This run uses the IHP SG13G2 PDK with a modified .lib file. The gates' delay, capacitance and power values were changed, so the results differ from those of the original IHP SG13G2. The other PDK files (.lef, .gds, wire RC) are unchanged.

`config.mk`:
```
export PLATFORM = ihp-sg13g2
export DESIGN_NAME = mac_sequencer
export DESIGN_NICKNAME = d
export VERILOG_FILES = /design/src/rtl/mac_sequencer.sv
export SDC_FILE = /design/constraint.sdc
export NUM_CORES = 1
export LEC_CHECK = 0
export BUFFER_PORTS_ARGS = -buffer_cell sg13g2_buf_2
export CORE_AREA = 20 20 118 170
export DETAILED_ROUTE_END_ITERATION = 12
export DIE_AREA = 0 0 138 190
export LIB_FILES = /design/modified/sg13g2_stdcell_typ_1p20V_25C.lib
export PLACE_DENSITY_LB_ADDON = 0.08
export SLEW_MARGIN = 20
export SYNTH_ARGS = -nofsm -noshare
export SYNTH_HDL_FRONTEND = slang
export SYNTH_SLANG_ARGS = --single-unit
export TNS_END_PERCENT = 100
```
`constraint.sdc`:
```
create_clock -name clk -period 2.55 [get_ports clk]
set_input_delay 0.3825 -clock clk [delete_from_list [all_inputs] [get_ports clk]]
set_output_delay 0.3825 -clock clk [all_outputs]
set_load 0.01 [all_outputs]
```
`src/rtl/mac_sequencer.sv`:
```
// mac_sequencer: walks one MAC accumulator through a full dot product.
// Clears the MAC with the latched bias, streams N_TERMS operand pairs read
// from two synchronous-read memories, issues one flush beat so the MAC's
// delayed output shows the complete sum, then captures that sum.
module mac_sequencer #(
  parameter int IN_BITWIDTH  = 16,
  parameter int OUT_BITWIDTH = 32,
  parameter int B_BITS       = 15,
  parameter int N_TERMS      = 3,
  parameter int ADDR_BITS    = 8
) (
  input  logic                    clk,
  input  logic                    rst,
  input  logic                    start,
  input  logic [ADDR_BITS-1:0]    act_base,
  input  logic [ADDR_BITS-1:0]    wgt_base,
  input  logic [B_BITS:0]         bias_in,
  output logic [ADDR_BITS-1:0]    act_addr,
  output logic [ADDR_BITS-1:0]    wgt_addr,
  input  logic [IN_BITWIDTH-1:0]  act_rdata,
  input  logic [IN_BITWIDTH-1:0]  wgt_rdata,
  output logic [IN_BITWIDTH-1:0]  mac_a_in,
  output logic [IN_BITWIDTH-1:0]  mac_w_in,
  output logic [B_BITS:0]         mac_bias,
  output logic [31:0]             mac_counter,
  output logic                    mac_en,
  output logic                    mac_rstn,
  input  logic [OUT_BITWIDTH-1:0] mac_out,
  output logic [OUT_BITWIDTH-1:0] result,
  output logic                    result_valid,
  output logic                    busy
);

  // Term index only has to span 0..N_TERMS-1.
  localparam int CNT_W = (N_TERMS < 2) ? 1 : $clog2(N_TERMS);
  localparam logic [CNT_W-1:0] LAST_TERM = CNT_W'(N_TERMS - 1);

  typedef enum logic [2:0] {
    S_IDLE,
    S_CLEAR,
    S_FEED,
    S_FLUSH,
    S_CAPTURE
  } state_t;

  state_t               state_q, state_d;
  logic [CNT_W-1:0]     term_q, term_d;
  logic [ADDR_BITS-1:0] act_base_q, wgt_base_q;
  logic [B_BITS:0]      bias_q;

  // State and term-index registers.
  // NOTE: sequential state uses non-blocking (<=) so every flop samples the
  // pre-edge values; blocking here would create order-dependent races.
  always_ff @(posedge clk or posedge rst) begin
    if (rst) begin
      state_q <= S_IDLE;
      term_q  <= '0;
    end else begin
      state_q <= state_d;
      term_q  <= term_d;
    end
  end

  // Latch job parameters when a start is accepted in IDLE.
  always_ff @(posedge clk or posedge rst) begin
    if (rst) begin
      act_base_q <= '0;
      wgt_base_q <= '0;
      bias_q     <= '0;
    end else if (state_q == S_IDLE && start) begin
      act_base_q <= act_base;
      wgt_base_q <= wgt_base;
      bias_q     <= bias_in;
    end
  end

  // Capture the MAC output during CAPTURE and pulse result_valid after it.
  always_ff @(posedge clk or posedge rst) begin
    if (rst) begin
      result       <= '0;
      result_valid <= 1'b0;
    end else begin
      result_valid <= (state_q == S_CAPTURE);
      if (state_q == S_CAPTURE) begin
        result <= mac_out;
      end
    end
  end

  // Next-state logic and the MAC/memory drive for the current state.
  // NOTE: every signal gets a default before the case so no path leaves
  // one unassigned, which would otherwise infer a latch.
  always_comb begin
    state_d     = state_q;
    term_d      = term_q;
    mac_en      = 1'b0;
    mac_a_in    = '0;
    mac_w_in    = '0;
    mac_counter = '0;
    act_addr    = '0;
    wgt_addr    = '0;
    // The MAC clear follows our own reset as well as the CLEAR state.
    mac_rstn    = ~rst;

    case (state_q)
      S_IDLE: begin
        if (start) begin
          state_d = S_CLEAR;
        end
      end

      S_CLEAR: begin
        // Bias goes into the accumulator; first reads are issued so data
        // arrives in the first FEED cycle.
        mac_rstn = 1'b0;
        act_addr = act_base_q;
        wgt_addr = wgt_base_q;
        term_d   = '0;
        state_d  = S_FEED;
      end

      S_FEED: begin
        mac_en      = 1'b1;
        mac_a_in    = act_rdata;
        mac_w_in    = wgt_rdata;
        mac_counter = 32'(term_q);
        // Prefetch the next pair; addresses wrap naturally at ADDR_BITS.
        act_addr    = act_base_q + ADDR_BITS'(term_q) + ADDR_BITS'(1);
        wgt_addr    = wgt_base_q + ADDR_BITS'(term_q) + ADDR_BITS'(1);
        if (term_q == LAST_TERM) begin
          term_d  = '0;
          state_d = S_FLUSH;
        end else begin
          term_d  = term_q + CNT_W'(1);
        end
      end

      S_FLUSH: begin
        // Zero-operand beat pushes the full sum onto the MAC's delayed output.
        mac_en      = 1'b1;
        mac_counter = 32'(N_TERMS);
        state_d     = S_CAPTURE;
      end

      S_CAPTURE: begin
        state_d = S_IDLE;
      end

      default: begin
        state_d = S_IDLE;
      end
    endcase
  end

  assign mac_bias = bias_q;
  assign busy     = (state_q != S_IDLE);

endmodule
```
`ihp-sg13g2_excerpts/config.mk`:
```
# Some lines of ihp-sg13g2/config.mk
# The design's config.mk overrides what is set with ?=.
export DONT_USE_CELLS += \
sg13g2_lgcp_1 \
sg13g2_sighold \
sg13g2_slgcp_1 \
sg13g2_dfrbp_2
export CORE_MARGIN ?= 17.5
export PLACE_DENSITY ?= 0.65
export MIN_ROUTING_LAYER    ?= Metal2
export MAX_ROUTING_LAYER    ?= Metal5
```
`ihp-sg13g2_excerpts/tech.lef`:
```
# Some lines of ihp-sg13g2/lef/sg13g2_tech.lef
LAYER Metal2
  TYPE ROUTING ;
  DIRECTION VERTICAL ;
  PITCH 0.48 ;
  WIDTH 0.20 ;
END Metal2
LAYER Metal3
  TYPE ROUTING ;
  DIRECTION HORIZONTAL ;
  PITCH 0.42 ;
  WIDTH 0.20 ;
END Metal3
LAYER Metal4
  TYPE ROUTING ;
  DIRECTION VERTICAL ;
  PITCH 0.48 ;
  WIDTH 0.20 ;
END Metal4
LAYER Metal5
  TYPE ROUTING ;
  DIRECTION HORIZONTAL ;
  PITCH 0.42 ;
  WIDTH 0.20 ;
END Metal5
# Some lines of ihp-sg13g2/lef/sg13g2_stdcell.lef
SITE CoreSite
  CLASS CORE ;
  SIZE 0.48 BY 3.78 ;
END CoreSite
```
`ihp-sg13g2_excerpts/setRC.tcl`:
```
# Some lines of ihp-sg13g2/setRC.tcl
# Resistance in kohm and capacitance in pF, per um of wire. Final timing uses extracted values instead.
set_layer_rc -layer Metal2 -resistance 2.53519E-03 -capacitance 1.69121E-04
set_layer_rc -layer Metal3 -resistance 1.54329E-03 -capacitance 1.82832E-04
set_layer_rc -layer Metal4 -resistance 6.31424E-04 -capacitance 1.66454E-04
set_layer_rc -layer Metal5 -resistance 6.84051E-04 -capacitance 8.57431E-05
set_wire_rc -signal -resistance 2.07259E-03 -capacitance 1.73072E-04
set_wire_rc -clock -resistance 2.48603E-03 -capacitance 1.44812E-04
```
`ihp-sg13g2_excerpts/modified/cells.lib`:
```
/* modified .lib (not the original values) */
/* An excerpt, not the whole library; the values are the modified ones that the flow read. Cells:
   for some kinds of gate, the type with the most total area after synthesis (run 1). It also covers
   part of the worst setup path after layout (run 1). Some of that path's arcs have their delay
   table, with only the index points near the path's slews and loads. The other tables are samples,
   cut to their first index points. Other cells, attributes and tables are omitted. */
/* /design/modified/sg13g2_stdcell_typ_1p20V_25C.lib (modified) */
library (sg13g2_stdcell_typ_1p20V_25C) {
  delay_model : table_lookup;
  capacitive_load_unit (1,pf);
  leakage_power_unit : "1pW";
  time_unit : "1ns";
  voltage_unit : "1V";
  input_threshold_pct_fall : 50;
  input_threshold_pct_rise : 50;
  nom_voltage : 1.2;
  output_threshold_pct_fall : 50;
  output_threshold_pct_rise : 50;
  slew_lower_threshold_pct_fall : 20;
  slew_lower_threshold_pct_rise : 20;
  slew_upper_threshold_pct_fall : 80;
  slew_upper_threshold_pct_rise : 80;
  power_lut_template (POWER_7x7ds1) {
    variable_1 : input_transition_time;
    variable_2 : total_output_net_capacitance;
  }
  lu_table_template (TIMING_DELAY_7x7ds1) {
    variable_1 : input_net_transition;
    variable_2 : total_output_net_capacitance;
  }
  power_lut_template (passive_POWER_7x1ds1) {
    variable_1 : input_transition_time;
  }
  cell (sg13g2_a21o_1) {
    area : 12.7008;
    cell_leakage_power : 394.157;
    pin (X) {
      direction : "output";
      function : "((A1*A2)+B1)";
      max_capacitance : 0.3;
    }
    pin (A1) {
      direction : "input";
      capacitance : 0.00334262;
      rise_capacitance : 0.00333328;
      fall_capacitance : 0.00335198;
    }
    pin (A2) {
      direction : "input";
      capacitance : 0.00345303;
      rise_capacitance : 0.00350721;
      fall_capacitance : 0.00339883;
    }
    pin (B1) {
      direction : "input";
      capacitance : 0.0032369;
      rise_capacitance : 0.00331603;
      fall_capacitance : 0.00315779;
    }
  }
  cell (sg13g2_a21oi_2) {
    area : 14.5152;
    pin (Y) {
      direction : "output";
      function : "!((A1*A2)+B1)";
      max_capacitance : 0.6;
      timing () {
        related_pin : "A1";
        timing_sense : negative_unate;
        timing_type : combinational;
        cell_rise (TIMING_DELAY_7x7ds1) {
          index_1 ("0.0186, 0.0966, 0.174");
          index_2 ("0.001, 0.0468");
          values ( \
            "0.0584842, 0.244572", \
            "0.0921981, 0.288923", \
            "0.109928, 0.326089" \
          );
        }
      }
    }
    pin (A1) {
      direction : "input";
      capacitance : 0.00715004;
      rise_capacitance : 0.00708248;
      fall_capacitance : 0.00721759;
    }
    pin (A2) {
      direction : "input";
      capacitance : 0.00747874;
      rise_capacitance : 0.00759077;
      fall_capacitance : 0.00736672;
    }
    pin (B1) {
      direction : "input";
      capacitance : 0.00693734;
      rise_capacitance : 0.00711143;
      fall_capacitance : 0.00676323;
    }
  }
  cell (sg13g2_and2_1) {
    area : 9.072;
    cell_leakage_power : 276.596;
    pin (X) {
      direction : "output";
      function : "(A*B)";
      max_capacitance : 0.3;
      timing () {
        related_pin : "A";
        timing_sense : positive_unate;
        timing_type : combinational;
        cell_rise (TIMING_DELAY_7x7ds1) {
          index_1 ("0.0186, 0.0966");
          index_2 ("0.001, 0.0234");
          values ( \
            "0.120661, 0.245849", \
            "0.179247, 0.306206" \
          );
        }
      }
      internal_power () {
        related_pin : "B";
        rise_power (POWER_7x7ds1) {
          index_1 ("0.0186, 0.0966, 0.174");
          index_2 ("0.001, 0.0234");
          values ( \
            "0.00826413, 0.00868977", \
            "0.0080034, 0.00838443", \
            "0.00795591, 0.00827352" \
          );
        }
      }
    }
    pin (A) {
      direction : "input";
      capacitance : 0.00239001;
      rise_capacitance : 0.00239171;
      fall_capacitance : 0.0023883;
    }
    pin (B) {
      direction : "input";
      capacitance : 0.00238395;
      rise_capacitance : 0.00243413;
      fall_capacitance : 0.00233378;
    }
  }
  cell (sg13g2_buf_1) {
    area : 7.2576;
    cell_leakage_power : 207.396;
    pin (X) {
      direction : "output";
      function : "A";
      max_capacitance : 0.3;
      timing () {
        related_pin : "A";
        timing_sense : positive_unate;
        timing_type : combinational;
        cell_fall (TIMING_DELAY_7x7ds1) {
          index_1 ("0.174, 0.3294");
          index_2 ("0.001, 0.0234, 0.039");
          values ( \
            "0.165511, 0.256638, 0.31168", \
            "0.208378, 0.305505, 0.360397" \
          );
        }
      }
    }
    pin (A) {
      direction : "input";
      capacitance : 0.00208232;
      rise_capacitance : 0.00210931;
      fall_capacitance : 0.00205533;
    }
  }
  cell (sg13g2_dfrbpq_1) {
    area : 48.9888;
    cell_leakage_power : 1082.29;
    pin (Q) {
      direction : "output";
      function : "IQ";
      max_capacitance : 0.3;
      timing () {
        related_pin : "CLK";
        timing_sense : non_unate;
        timing_type : rising_edge;
        cell_rise (TIMING_DELAY_7x7ds1) {
          index_1 ("0.0186, 0.0966");
          index_2 ("0.001, 0.0234, 0.039, 0.0648");
          values ( \
            "0.161001, 0.228203, 0.272818, 0.346844", \
            "0.199699, 0.267493, 0.312228, 0.385885" \
          );
        }
      }
    }
    pin (CLK) {
      direction : "input";
      capacitance : 0.00290816;
      rise_capacitance : 0.00311782;
      fall_capacitance : 0.00266357;
      internal_power () {
        rise_power (passive_POWER_7x1ds1) {
          index_1 ("0.0186, 0.0966");
          values ( \
            "0.00938978, 0.00906142" \
          );
        }
      }
    }
    pin (D) {
      direction : "input";
      capacitance : 0.0014906;
      rise_capacitance : 0.00148001;
      fall_capacitance : 0.00150121;
    }
    pin (RESET_B) {
      direction : "input";
      capacitance : 0.00534099;
      rise_capacitance : 0.00535142;
      fall_capacitance : 0.0053323;
    }
    ff (IQ,IQN) {
      clear : "RESET_B'";
      clocked_on : "CLK";
      next_state : "D";
    }
  }
  cell (sg13g2_inv_1) {
    area : 5.4432;
    cell_leakage_power : 175.149;
    pin (Y) {
      direction : "output";
      function : "!(A)";
      max_capacitance : 0.3;
      timing () {
        related_pin : "A";
        timing_sense : negative_unate;
        timing_type : combinational;
        cell_rise (TIMING_DELAY_7x7ds1) {
          index_1 ("0.0186, 0.0966, 0.174");
          index_2 ("0.001, 0.0234, 0.039");
          values ( \
            "0.0263228, 0.108668, 0.164015", \
            "0.0509868, 0.163045, 0.220598", \
            "0.0633079, 0.206118, 0.270383" \
          );
        }
      }
    }
    pin (A) {
      direction : "input";
      capacitance : 0.00306817;
      rise_capacitance : 0.00312354;
      fall_capacitance : 0.00301281;
    }
  }
  cell (sg13g2_mux2_1) {
    area : 18.144;
    cell_leakage_power : 677.432;
    pin (X) {
      direction : "output";
      function : "(!S*A0)+(S*A1)";
      max_capacitance : 0.3;
      timing () {
        related_pin : "A0";
        timing_sense : positive_unate;
        timing_type : combinational;
        cell_rise (TIMING_DELAY_7x7ds1) {
          index_1 ("0.0186, 0.0966");
          index_2 ("0.001, 0.0234, 0.039");
          values ( \
            "0.118199, 0.223855, 0.290267", \
            "0.171331, 0.277485, 0.344041" \
          );
        }
      }
      internal_power () {
        related_pin : "S";
        rise_power (POWER_7x7ds1) {
          index_1 ("0.0186, 0.0966");
          index_2 ("0.001, 0.0234");
          values ( \
            "0.00580913, 0.00605272", \
            "0.00575068, 0.00598191" \
          );
        }
      }
    }
    pin (A0) {
      direction : "input";
      capacitance : 0.00283616;
      rise_capacitance : 0.00287947;
      fall_capacitance : 0.00279284;
    }
    pin (A1) {
      direction : "input";
      capacitance : 0.0029423;
      rise_capacitance : 0.00298544;
      fall_capacitance : 0.00289917;
    }
    pin (S) {
      direction : "input";
      capacitance : 0.00515132;
      rise_capacitance : 0.00519852;
      fall_capacitance : 0.00510411;
    }
  }
  cell (sg13g2_nand2_1) {
    area : 7.2576;
    pin (Y) {
      direction : "output";
      function : "!(A*B)";
      max_capacitance : 0.3;
      timing () {
        related_pin : "B";
        timing_sense : negative_unate;
        timing_type : combinational;
        cell_fall (TIMING_DELAY_7x7ds1) {
          index_1 ("0.0966, 0.174");
          index_2 ("0.001, 0.0234");
          values ( \
            "0.0978988, 0.270698", \
            "0.121313, 0.322029" \
          );
        }
      }
    }
    pin (A) {
      direction : "input";
      capacitance : 0.00256848;
      rise_capacitance : 0.0026056;
      fall_capacitance : 0.00253136;
    }
    pin (B) {
      direction : "input";
      capacitance : 0.00265053;
      rise_capacitance : 0.00275547;
      fall_capacitance : 0.00254558;
    }
  }
  cell (sg13g2_nand2b_1) {
    area : 9.072;
    cell_leakage_power : 343.41;
    pin (Y) {
      direction : "output";
      function : "!(!A_N*B)";
      max_capacitance : 0.3;
    }
    pin (A_N) {
      direction : "input";
      capacitance : 0.00199554;
      rise_capacitance : 0.00202217;
      fall_capacitance : 0.00196891;
    }
    pin (B) {
      direction : "input";
      capacitance : 0.00269258;
      rise_capacitance : 0.0027979;
      fall_capacitance : 0.00258727;
    }
  }
  cell (sg13g2_nor2_1) {
    area : 7.2576;
    cell_leakage_power : 141.799;
    pin (Y) {
      direction : "output";
      function : "!(A+B)";
      max_capacitance : 0.3;
    }
    pin (A) {
      direction : "input";
      capacitance : 0.00386166;
      rise_capacitance : 0.00382547;
      fall_capacitance : 0.00389786;
    }
    pin (B) {
      direction : "input";
      capacitance : 0.00370721;
      rise_capacitance : 0.00380082;
      fall_capacitance : 0.00361358;
    }
  }
  cell (sg13g2_nor3_1) {
    area : 9.072;
    pin (Y) {
      direction : "output";
      function : "!(A+B+C)";
      max_capacitance : 0.3;
      timing () {
        related_pin : "C";
        timing_sense : negative_unate;
        timing_type : combinational;
        cell_rise (TIMING_DELAY_7x7ds1) {
          index_1 ("0.0186, 0.0966, 0.174");
          index_2 ("0.001, 0.0234, 0.039");
          values ( \
            "0.0654143, 0.304525, 0.467095", \
            "0.0951143, 0.339531, 0.502739", \
            "0.114713, 0.37562, 0.538456" \
          );
        }
      }
    }
    pin (A) {
      direction : "input";
      capacitance : 0.00382394;
      rise_capacitance : 0.00377207;
      fall_capacitance : 0.00387581;
    }
    pin (B) {
      direction : "input";
      capacitance : 0.00383827;
      rise_capacitance : 0.00382607;
      fall_capacitance : 0.00385049;
    }
    pin (C) {
      direction : "input";
      capacitance : 0.00368143;
      rise_capacitance : 0.00377975;
      fall_capacitance : 0.0035831;
    }
  }
  cell (sg13g2_o21ai_1) {
    area : 9.072;
    cell_leakage_power : 358.391;
    pin (Y) {
      direction : "output";
      function : "!((A1+A2)*B1)";
      max_capacitance : 0.3;
      timing () {
        related_pin : "A1";
        timing_sense : negative_unate;
        timing_type : combinational;
        cell_rise (TIMING_DELAY_7x7ds1) {
          index_1 ("0.0186, 0.0966, 0.174");
          index_2 ("0.001, 0.0234");
          values ( \
            "0.0969202, 0.324259", \
            "0.138255, 0.371246", \
            "0.165132, 0.411459" \
          );
        }
      }
    }
    pin (A1) {
      direction : "input";
      capacitance : 0.00380985;
      rise_capacitance : 0.00391452;
      fall_capacitance : 0.00370518;
    }
    pin (A2) {
      direction : "input";
      capacitance : 0.00377488;
      rise_capacitance : 0.00398612;
      fall_capacitance : 0.00356364;
    }
    pin (B1) {
      direction : "input";
      capacitance : 0.00362688;
      rise_capacitance : 0.00372857;
      fall_capacitance : 0.00352519;
    }
  }
  cell (sg13g2_tielo) {
    area : 7.2576;
    cell_leakage_power : 98.3416;
    pin (L_LO) {
      direction : "output";
      function : "0";
    }
  }
  cell (sg13g2_xnor2_1) {
    area : 14.5152;
    cell_leakage_power : 541.452;
    pin (Y) {
      direction : "output";
      function : "!(A^B)";
      max_capacitance : 0.3;
      timing () {
        related_pin : "A";
        timing_sense : non_unate;
        timing_type : combinational;
        cell_rise (TIMING_DELAY_7x7ds1) {
          index_1 ("0.0186, 0.0966");
          index_2 ("0.001, 0.0234, 0.039");
          values ( \
            "0.0951932, 0.326226, 0.483607", \
            "0.143391, 0.38252, 0.540538" \
          );
        }
      }
    }
    pin (A) {
      direction : "input";
      capacitance : 0.0059591;
      rise_capacitance : 0.00599428;
      fall_capacitance : 0.00592392;
    }
    pin (B) {
      direction : "input";
      capacitance : 0.00539361;
      rise_capacitance : 0.00541619;
      fall_capacitance : 0.00537103;
    }
  }
}
```
Results with the modified .lib:
== Cells and area after synthesis (run 1), for the excerpt's cell types ==
{| class="wikitable"
|+ Instances and area
! library cell !! count !! area (sq um)
|-
| dfrbpq_1 || 70 || 3429.2
|-
| mux2_1 || 66 || 1197.5
|-
| and2_1 || 36 || 326.6
|-
| buf_1 || 37 || 268.5
|-
| o21ai_1 || 19 || 172.4
|-
| nor2_1 || 14 || 101.6
|-
| a21o_1 || 7 || 88.9
|-
| nand2b_1 || 7 || 63.5
|-
| inv_1 || 11 || 59.9
|-
| nor3_1 || 6 || 54.4
|-
| nand2_1 || 5 || 36.3
|-
| a21oi_2 || 1 || 14.5
|-
| xnor2_1 || 1 || 14.5
|-
| tielo || 1 || 7.3
|-
| types not in the excerpt (13) || 43 || 478.8
|-
| total || 324 || 6313.9
|}

== Worst setup path after layout (run 1), arc by arc ==
Loads are pin plus wire capacitance. Wire resistance can move a delay away from a plain table lookup.

* Kind: register to output
* Launch clock arrival: 0.4646 ns

{| class="wikitable"
|+ Arc by arc
! library cell !! timing arc !! transitions !! wire delay to the input (ns) !! slew at the input (ns) !! fanout !! output load (pF) !! arc delay (ns)
|-
| dfrbpq_1 || CLK->Q || rise->rise || 0.0000 || 0.0488 || 7 || 0.0321 || 0.2682
|-
| nand2_1 || B->Y || rise->fall || 0.0003 || 0.1398 || 1 || 0.0106 || 0.1913
|-
| a21oi_2 || A1->Y || fall->rise || 0.0001 || 0.1344 || 6 || 0.0282 || 0.2232
|-
| nand4_1 || C->Y || rise->fall || 0.0002 || 0.1942 || 2 || 0.0084 || 0.3116
|-
| buf_1 || A->X || fall->fall || 0.0000 || 0.2287 || 1 || 0.0048 || 0.1963
|-
| nor3_1 || C->Y || fall->rise || 0.0000 || 0.0501 || 1 || 0.0050 || 0.1207
|-
| a21o_1 || B1->X || rise->rise || 0.0000 || 0.1223 || 1 || 0.0035 || 0.1392
|-
| buf_2 || A->X || rise->rise || 0.0000 || 0.0426 || 1 || 0.0171 || 0.1447
|}

* Arrival: 2.0609 ns
* Data required time: 2.1675 ns
* Slack: 0.1066 ns

Results with the modified .lib:
==> results of run 1 <==
## cells in the final DEF (no fill, tap or decap)
master / instances
and3_1: 1
xor2_1: 1
nor2b_1: 5
and2_2: 1
a21o_1: 7
buf_4: 1
dfrbpq_1: 69
nor2_1: 14
dfrbpq_2: 1
buf_1: 30
o21ai_1: 19
buf_16: 16
nand2_1: 5
nor2b_2: 1
nor3_1: 6
and2_1: 35
a21oi_2: 2
tielo: 30
mux2_1: 66
buf_8: 4
nor2_2: 1
a21oi_1: 7
inv_1: 21
nand3_1: 5
nand4_1: 2
nand2b_2: 2
nand2b_1: 5
buf_2: 211
a22oi_1: 5
xnor2_1: 1
nand3b_1: 3
## layout make-up
| type | count | area, um2 |
|---|---|---|
| repair buffers | 245 | 2217 |
| tie cells | 30 | 217.7 |
| clock inverters | 10 | 54.43 |
| fillers | 711 | 4850 |
| clock buffers | 17 | 749.3 |
| multi-input cells | 194 | 2417 |
| flip-flops and latches | 70 | 3431 |
| inverters | 11 | 59.88 |
## flip-flops by register name (all words and copies together) (netlist names)
signal / count
result: 32
mac_bias: 16
act_base_q: 8
wgt_base_q: 8
state_q: 3
term_q: 2
result_valid: 1
## power groups by stage
stage | Sequential [uW] | Clock, uW | Combinational, uW
2_1_floorplan | 2170 | 0 | 985
6_report | 2140 | 1400 | 1900
5_1_grt | 2190 | 1470 | 2070
4_1_cts | 2150 | 1420 | 1860
3_5_place_dp | 2160 | 0 | 1850
3_3_place_gp | 2150 | 0 | 1830
## worst max-delay path by stage
stage	endpoint	slack, ns	startpoint	cells past startpoint
5_1_grt	act_addr[5]	-0.05	term_q[1]	7
6_report	act_addr[5]	0.11	term_q[1]	7
3_3_place_gp	wgt_addr[6]	0.51	term_q[0]	6
4_1_cts	wgt_addr[6]	0.005	wgt_base_q[2]	6
3_5_place_dp	wgt_addr[7]	0.47	state_q[0]	7
2_1_floorplan	act_base_q[0]	0.32	rst	1
## kinds of logic (layout without fill, tap and decap cells)
family / after synthesis / in the layout / synth area share (%)
flip-flops: 70 / 70 / 54.31
AO/OA/AOI/OAI: 40 / 40 / 6.377
AND/OR/NAND/NOR: 86 / 86 / 12.18
buffers and inverters: 59 / 283 / 7.586
XOR/XNOR: 2 / 2 / 0.4598
multiplexers: 66 / 66 / 18.97
other: 1 / 30 / 0.1149
## synth_stat cells
cell      count
a21o_1        7
a21oi_1       8
a21oi_2       1
a22oi_1       5
and2_1       36
and3_1        1
buf_1        37
buf_16        1
buf_2         9
buf_8         1
dfrbpq_1     70
inv_1        11
mux2_1       66
nand2_1       5
nand2b_1      7
nand3_1       5
nand3b_1      3
nand4_1       2
nor2_1       14
nor2_2        1
nor2b_1       5
nor2b_2       1
nor3_1        6
o21ai_1      19
tielo         1
xnor2_1       1
xor2_1        1
## metal layers
metal	vias to the layer above	global-route usage [%]	share of wire [%]
Metal5	-	0	0
Metal3	35	13.45	47
Metal1	1598	-	-
Metal2	1312	20.71	52
Metal4	0	0	0.76
## metrics by stage
step                cell area (um2)  total power (uW)
floorplan                      6525              3151
global placement               8226              3980
detailed placement             8226              4004
CTS                            9043              5428
global route                   9146              5734
finish                         9146              5434
## repair_timing
item | 4_1_cts | 5_1_grt
setup buffers | 1 | 8
resized for setup | 2 | 11
setup endpoints to repair | 9 | 36
pin swaps | 1 | 4
==> run_results.csv, run 1 <==
group,metric,value,unit
power_and_ir_drop,internal_power,3894,uW
power_and_ir_drop,pwr-share-clk,25.7,%
worst_setup_path,required,2.17,ns
global_routing,antenna_found_initial,0,
finish,antenna_cells,0,
sta,fin_crit,2.443,ns
finish,drive_gt1_share,41.59,%
synth,synth_seq_cells,70,
die,core,14000,um2
worst_setup_path,critPathLaunchType,"register",
sta,rsz0062_at_grt,"true",
synth,ys_types,27,
power_and_ir_drop,leakagePower,0.6937,uW
drt,avgViaCountPerCell,5.104,
sta,drv_slew,0,
die,die_h,190,um
sta,tightest_slew,0.4322,ns
power_and_ir_drop,max-vdd-ir-drop,0.005780,V
cts,clockBufferDepth,2,
sta,fmax,409.3,MHz
die,die_x,138,um
finish,area_growth,44.86,%
drt,post_drt_wl_per_cell,28.30,um
drt,wl_metal4,124,um
sta,finalHoldViolations,0,
power_and_ir_drop,powerDensity,594.1,nW/um2
worst_setup_path,r2r_setup_slack,0.61,ns
global_routing,grt_start_max_net_pins,17,
power_and_ir_drop,power_frac_seq,39.4,%
cts,postCtsHoldBufs,0,
hold_path,hp-class,"in -> reg",
drt,drtIter0Drc,186,
synth,ys_top_cells_by_area,"dfrbpq_1 54%, mux2_1 19%, and2_1 5.2%, buf_1 4.3%, o21ai_1 2.7%",
worst_setup_path,rr_endpoint,"result[26]",
die,initial_utilization,45.11,%
drt,drc,0,
global_routing,grtUsageTotal,8.327,%
placement,dp_slack,0.4733,ns
die,rows,38,
hold_path,min_from,"mac_out[14]",
power_and_ir_drop,power_switching,1539,uW
synth,yosysTopAreaCell,"dfrbpq_1",
worst_setup_path,path_buf_inv,2,
worst_setup_path,path_cells,"nand2_1, a21oi_2, nand4_1, buf_1, nor3_1, a21o_1, buf_2",
cts,clkSinkCount,70,
sta,layout_setup_ws,0.1066,ns
finish,postLayoutCoreUtil,65.35,%
worst_setup_path,path_class,"reg -> out",
synth,synth_top_area_share,54.31,%
worst_setup_path,r2r_cells,5,
cts,cts_tree,"done",
drt,dr_wl_metal3,7.662,mm
sta,skew,0.007364,ns
drt,drtAntennaViolNets,0,
power_and_ir_drop,swShare,28.32,%
worst_setup_path,cp_top_family,"simple AND/OR/NAND/NOR gates",
hold_path,whs_endpoint,"result[14]",
worst_setup_path,endpoint_kind,"output port",
hold_path,whs_path_depth,2,
placement,io_buffer_count,200,
cts,h-tree-depth,4,
sta,drv_fanout,1,
cts,cts_buffers,17,
finish,final_cell_count_no_fill,577,
global_routing,grt_pass1_vias,3039,
global_routing,grt_first_pass_wirelength,23.26,mm
cts,worstSkewPairLatency,0.47,ns
finish,fin_nets,668,
sta,period_share,95.82,%
die,n_tap_cell,0,
flow_run,drv_cap,0,
synth,synth_area,6314,um2
worst_setup_path,worstReg2RegStart,"state_q[2]",
synth,syn_avg_cell_area,19.49,um2
worst_setup_path,critical_path_arrival,2.06,ns
power_and_ir_drop,pwr-share-comb,34.9,%
worst_setup_path,cp_slowest_cell,"nand4_1",
worst_setup_path,cp_max_fo,7,
cts,cts_root_buf,"buf_8",
sta,final.setup.tns,0,ns
die,ios,231,
sta,setup_viol,0,
placement,gp_congestion,0.6623,
placement,dp_cells,541,
drt,wl_metal2,8.540,mm
die,dieArea,26220,um2
global_routing,overflow,0,
drt,vias,2945,
drt,totalWireLength,16.33,mm
synth,syn_inst,324,
worst_setup_path,cpPeakStageDelay,0.31,ns
cts,clk_pin_slew,0.05,ns
status,outcome,"finished with violations",
synth,yosys_warnings,1,
status,violations,"fanout limit",
drt,dr.pass1.iters,4,
synth,seq_area_frac_synth,54.31,%
sta,relSlewSlack,82.76,%
sta,hold_slack,0.1866,ns
placement,place_hpwl,13.91,mm
Power figures use the tool's default switching activity.
==> run 2, diff against run 1 <==
--- a/config.mk
+++ b/config.mk
@@ -11,6 +11,7 @@
 export DIE_AREA = 0 0 138 190
 export LIB_FILES = /design/modified/sg13g2_stdcell_typ_1p20V_25C.lib
 export PLACE_DENSITY_LB_ADDON = 0.08
+export REMOVE_ABC_BUFFERS = 1
 export SLEW_MARGIN = 20
 export SYNTH_ARGS = -nofsm -noshare
 export SYNTH_HDL_FRONTEND = slang
Results with the modified .lib:
==> run 2 against run 1 <==
The flow still finishes with violations (fanout limit). Utilization grew 0.57 points. Highest routed layer unchanged. Clock-buffer cell count unchanged. Final cell count rose by 1.9%. Critical path depth shrank 1.
==> run_results.csv, run 2 (same netlist as run 1, synthesis figures left out) <==
group,metric,value,unit
drt,dr.max_layer_used,"Metal4",
cts,cts_root_buf,"buf_8",
sta,drv_fanout,1,
worst_setup_path,rr_endpoint,"mac_bias[6]",
sta,finalHoldViolations,0,
die,die_h,190,um
drt,drtIter0Drc,86,
flow_run,drv_cap,0,
cts,cts_tree,"done",
sta,fmax,410.1,MHz
die,n_tap_cell,0,
finish,drive_gt1_share,40.48,%
drt,totalWireLength,16.12,mm
cts,clkSinkCount,70,
worst_setup_path,endpoint_kind,"output port",
placement,gp_congestion,0.6439,
sta,period_share,95.61,%
finish,fin_nets,679,
cts,clockBufferDepth,2,
power_and_ir_drop,power_switching,1557,uW
finish,largest_reg_flops,32,
sta,fin_crit,2.438,ns
status,outcome,"finished with violations",
drt,drtAntennaViolNets,0,
placement,io_buffer_count,200,
drt,wl_metal2,8.111,mm
finish,final_cell_mix,"205 x buf_2, 66 x mux2_1, 65 x dfrbpq_1",
finish,largest_register,"result",
power_and_ir_drop,pwr-share-clk,25.4,%
power_and_ir_drop,swShare,28.32,%
power_and_ir_drop,powerDensity,595.9,nW/um2
placement,dp_cells,545,
global_routing,antenna_found_initial,0,
finish,area_growth,46.12,%
cts,clk_pin_slew,0.05,ns
sta,skew,0.009177,ns
cts,cts_buffers,17,
sta,layout_setup_ws,0.1118,ns
drt,dr_wl_metal3,7.772,mm
sta,hold_slack,0.1803,ns
die,core,14000,um2
finish,final_cell_count_no_fill,588,
worst_setup_path,cp_max_fo,5,
die,initial_utilization,45.11,%
die,die_x,138,um
sta,tightest_slew,0.3697,ns
sta,final.setup.tns,0,ns
worst_setup_path,path_class,"reg -> out",
finish,final_common_cell,"buf_2",
cts,postCtsHoldBufs,0,
power_and_ir_drop,pwr-share-comb,35.6,%
drt,wl_metal4,240,um
worst_setup_path,endpoint,"wgt_addr[6]",
global_routing,grt_start_max_net_pins,17,
worst_setup_path,startpoint,"wgt_base_q[0]",
cts,h-tree-depth,4,
drt,drc,0,
finish,stdcell_area,9226,um2
power_and_ir_drop,max-vdd-ir-drop,0.003438,V
sta,setup_viol,0,
global_routing,grt_first_pass_wirelength,23.04,mm
die,ios,231,
worst_setup_path,r2r_cells,5,
worst_setup_path,required,2.17,ns
drt,post_drt_wl_per_cell,27.42,um
placement,place_hpwl,13.56,mm
hold_path,hp-class,"in -> reg",
drt,vias,2927,
worst_setup_path,worstReg2RegStart,"state_q[2]",
sta,drv_slew,0,
worst_setup_path,critical_path_arrival,2.06,ns
sta,relSlewSlack,85.26,%
worst_setup_path,critPathLaunchType,"register",
placement,dpl_cell_area,8217,um2
die,dieArea,26220,um2
global_routing,overflow,0,
drt,avgViaCountPerCell,4.978,
power_and_ir_drop,leakagePower,0.6823,uW
global_routing,grt_pass1_vias,3041,
power_and_ir_drop,power_frac_seq,39.0,%
finish,antenna_cells,0,
placement,dp_slack,0.4129,ns
power_and_ir_drop,internal_power,3940,uW
die,rows,38,
worst_setup_path,r2r_setup_slack,0.60,ns
cts,worstSkewPairLatency,0.47,ns
status,violations,"fanout limit",
global_routing,grtUsageTotal,8.277,%
drt,dr.pass1.iters,4,
==> run 2: changes by cell type in the layout (fill, tap and decap cells not counted), sizes merged <==
cell  previous run  this run
buf            262       273
==> run 2: worst max-delay path, cell delays in order (launching register included) <==
cell      delay (ns)
dfrbpq_2        0.23
o21ai_1         0.21
a21oi_2         0.22
and3_1          0.34
mux2_1          0.29
a21o_1          0.15
buf_2           0.14
==> run 2: worst min path at each step <==
stage / from / endpoint / cells after the start / slack, ns
3_5_place_dp: mac_bias[4] / mac_bias[4] / 1 / 0.37
2_1_floorplan: state_q[0] / state_q[0] / 1 / 0.35
5_1_grt: mac_out[25] / result[25] / 2 / 0.13
3_3_place_gp: result[22] / result[22] / 1 / 0.37
6_report: bias_in[10] / mac_bias[10] / 2 / 0.18
4_1_cts: mac_out[25] / result[25] / 2 / 0.16
==> run 2: power groups by stage <==
stage                     clock network (uW)  logic [uW]  registers [uW]
after detailed placement                   0        1840            2150
after global routing                    1470        2150            2200
final                                   1400        1960            2140
after floorplan                            0         918            2190
after CTS                               1420        1850            2140
after global placement                     0        1820            2150
==> run 2: timing repair <==
action	CTS	global route
setup buffers	0	16
pin swaps	2	6
resized for setup	4	15
setup endpoints to repair	11	40
gates cloned	0	0
==> run 2: layout make-up <==
class                      instances  area (um2)
timing repair buffer             256        2293
sequential                        70        3438
inverter                          11       59.88
multi-input combinational        194        2413
clock inverter                    10       54.43
clock buffer                      17       749.3
fill                             723        4770
tie                               30       217.7
==> run 2: stage by stage <==
step	total power, uW	util (%)
after global routing	5812	65.92
after global placement	3969	58.66
after CTS	5418	64.53
after floorplan	3112	-
after detailed placement	3996	58.71
final	5498	65.92
==> run 2: layer usage <==
metal	vias to the layer above	track usage [%]
Metal1	1617	-
Metal2	1275	19.41
Metal3	35	14.25
Metal4	0	0
Metal5	-	0
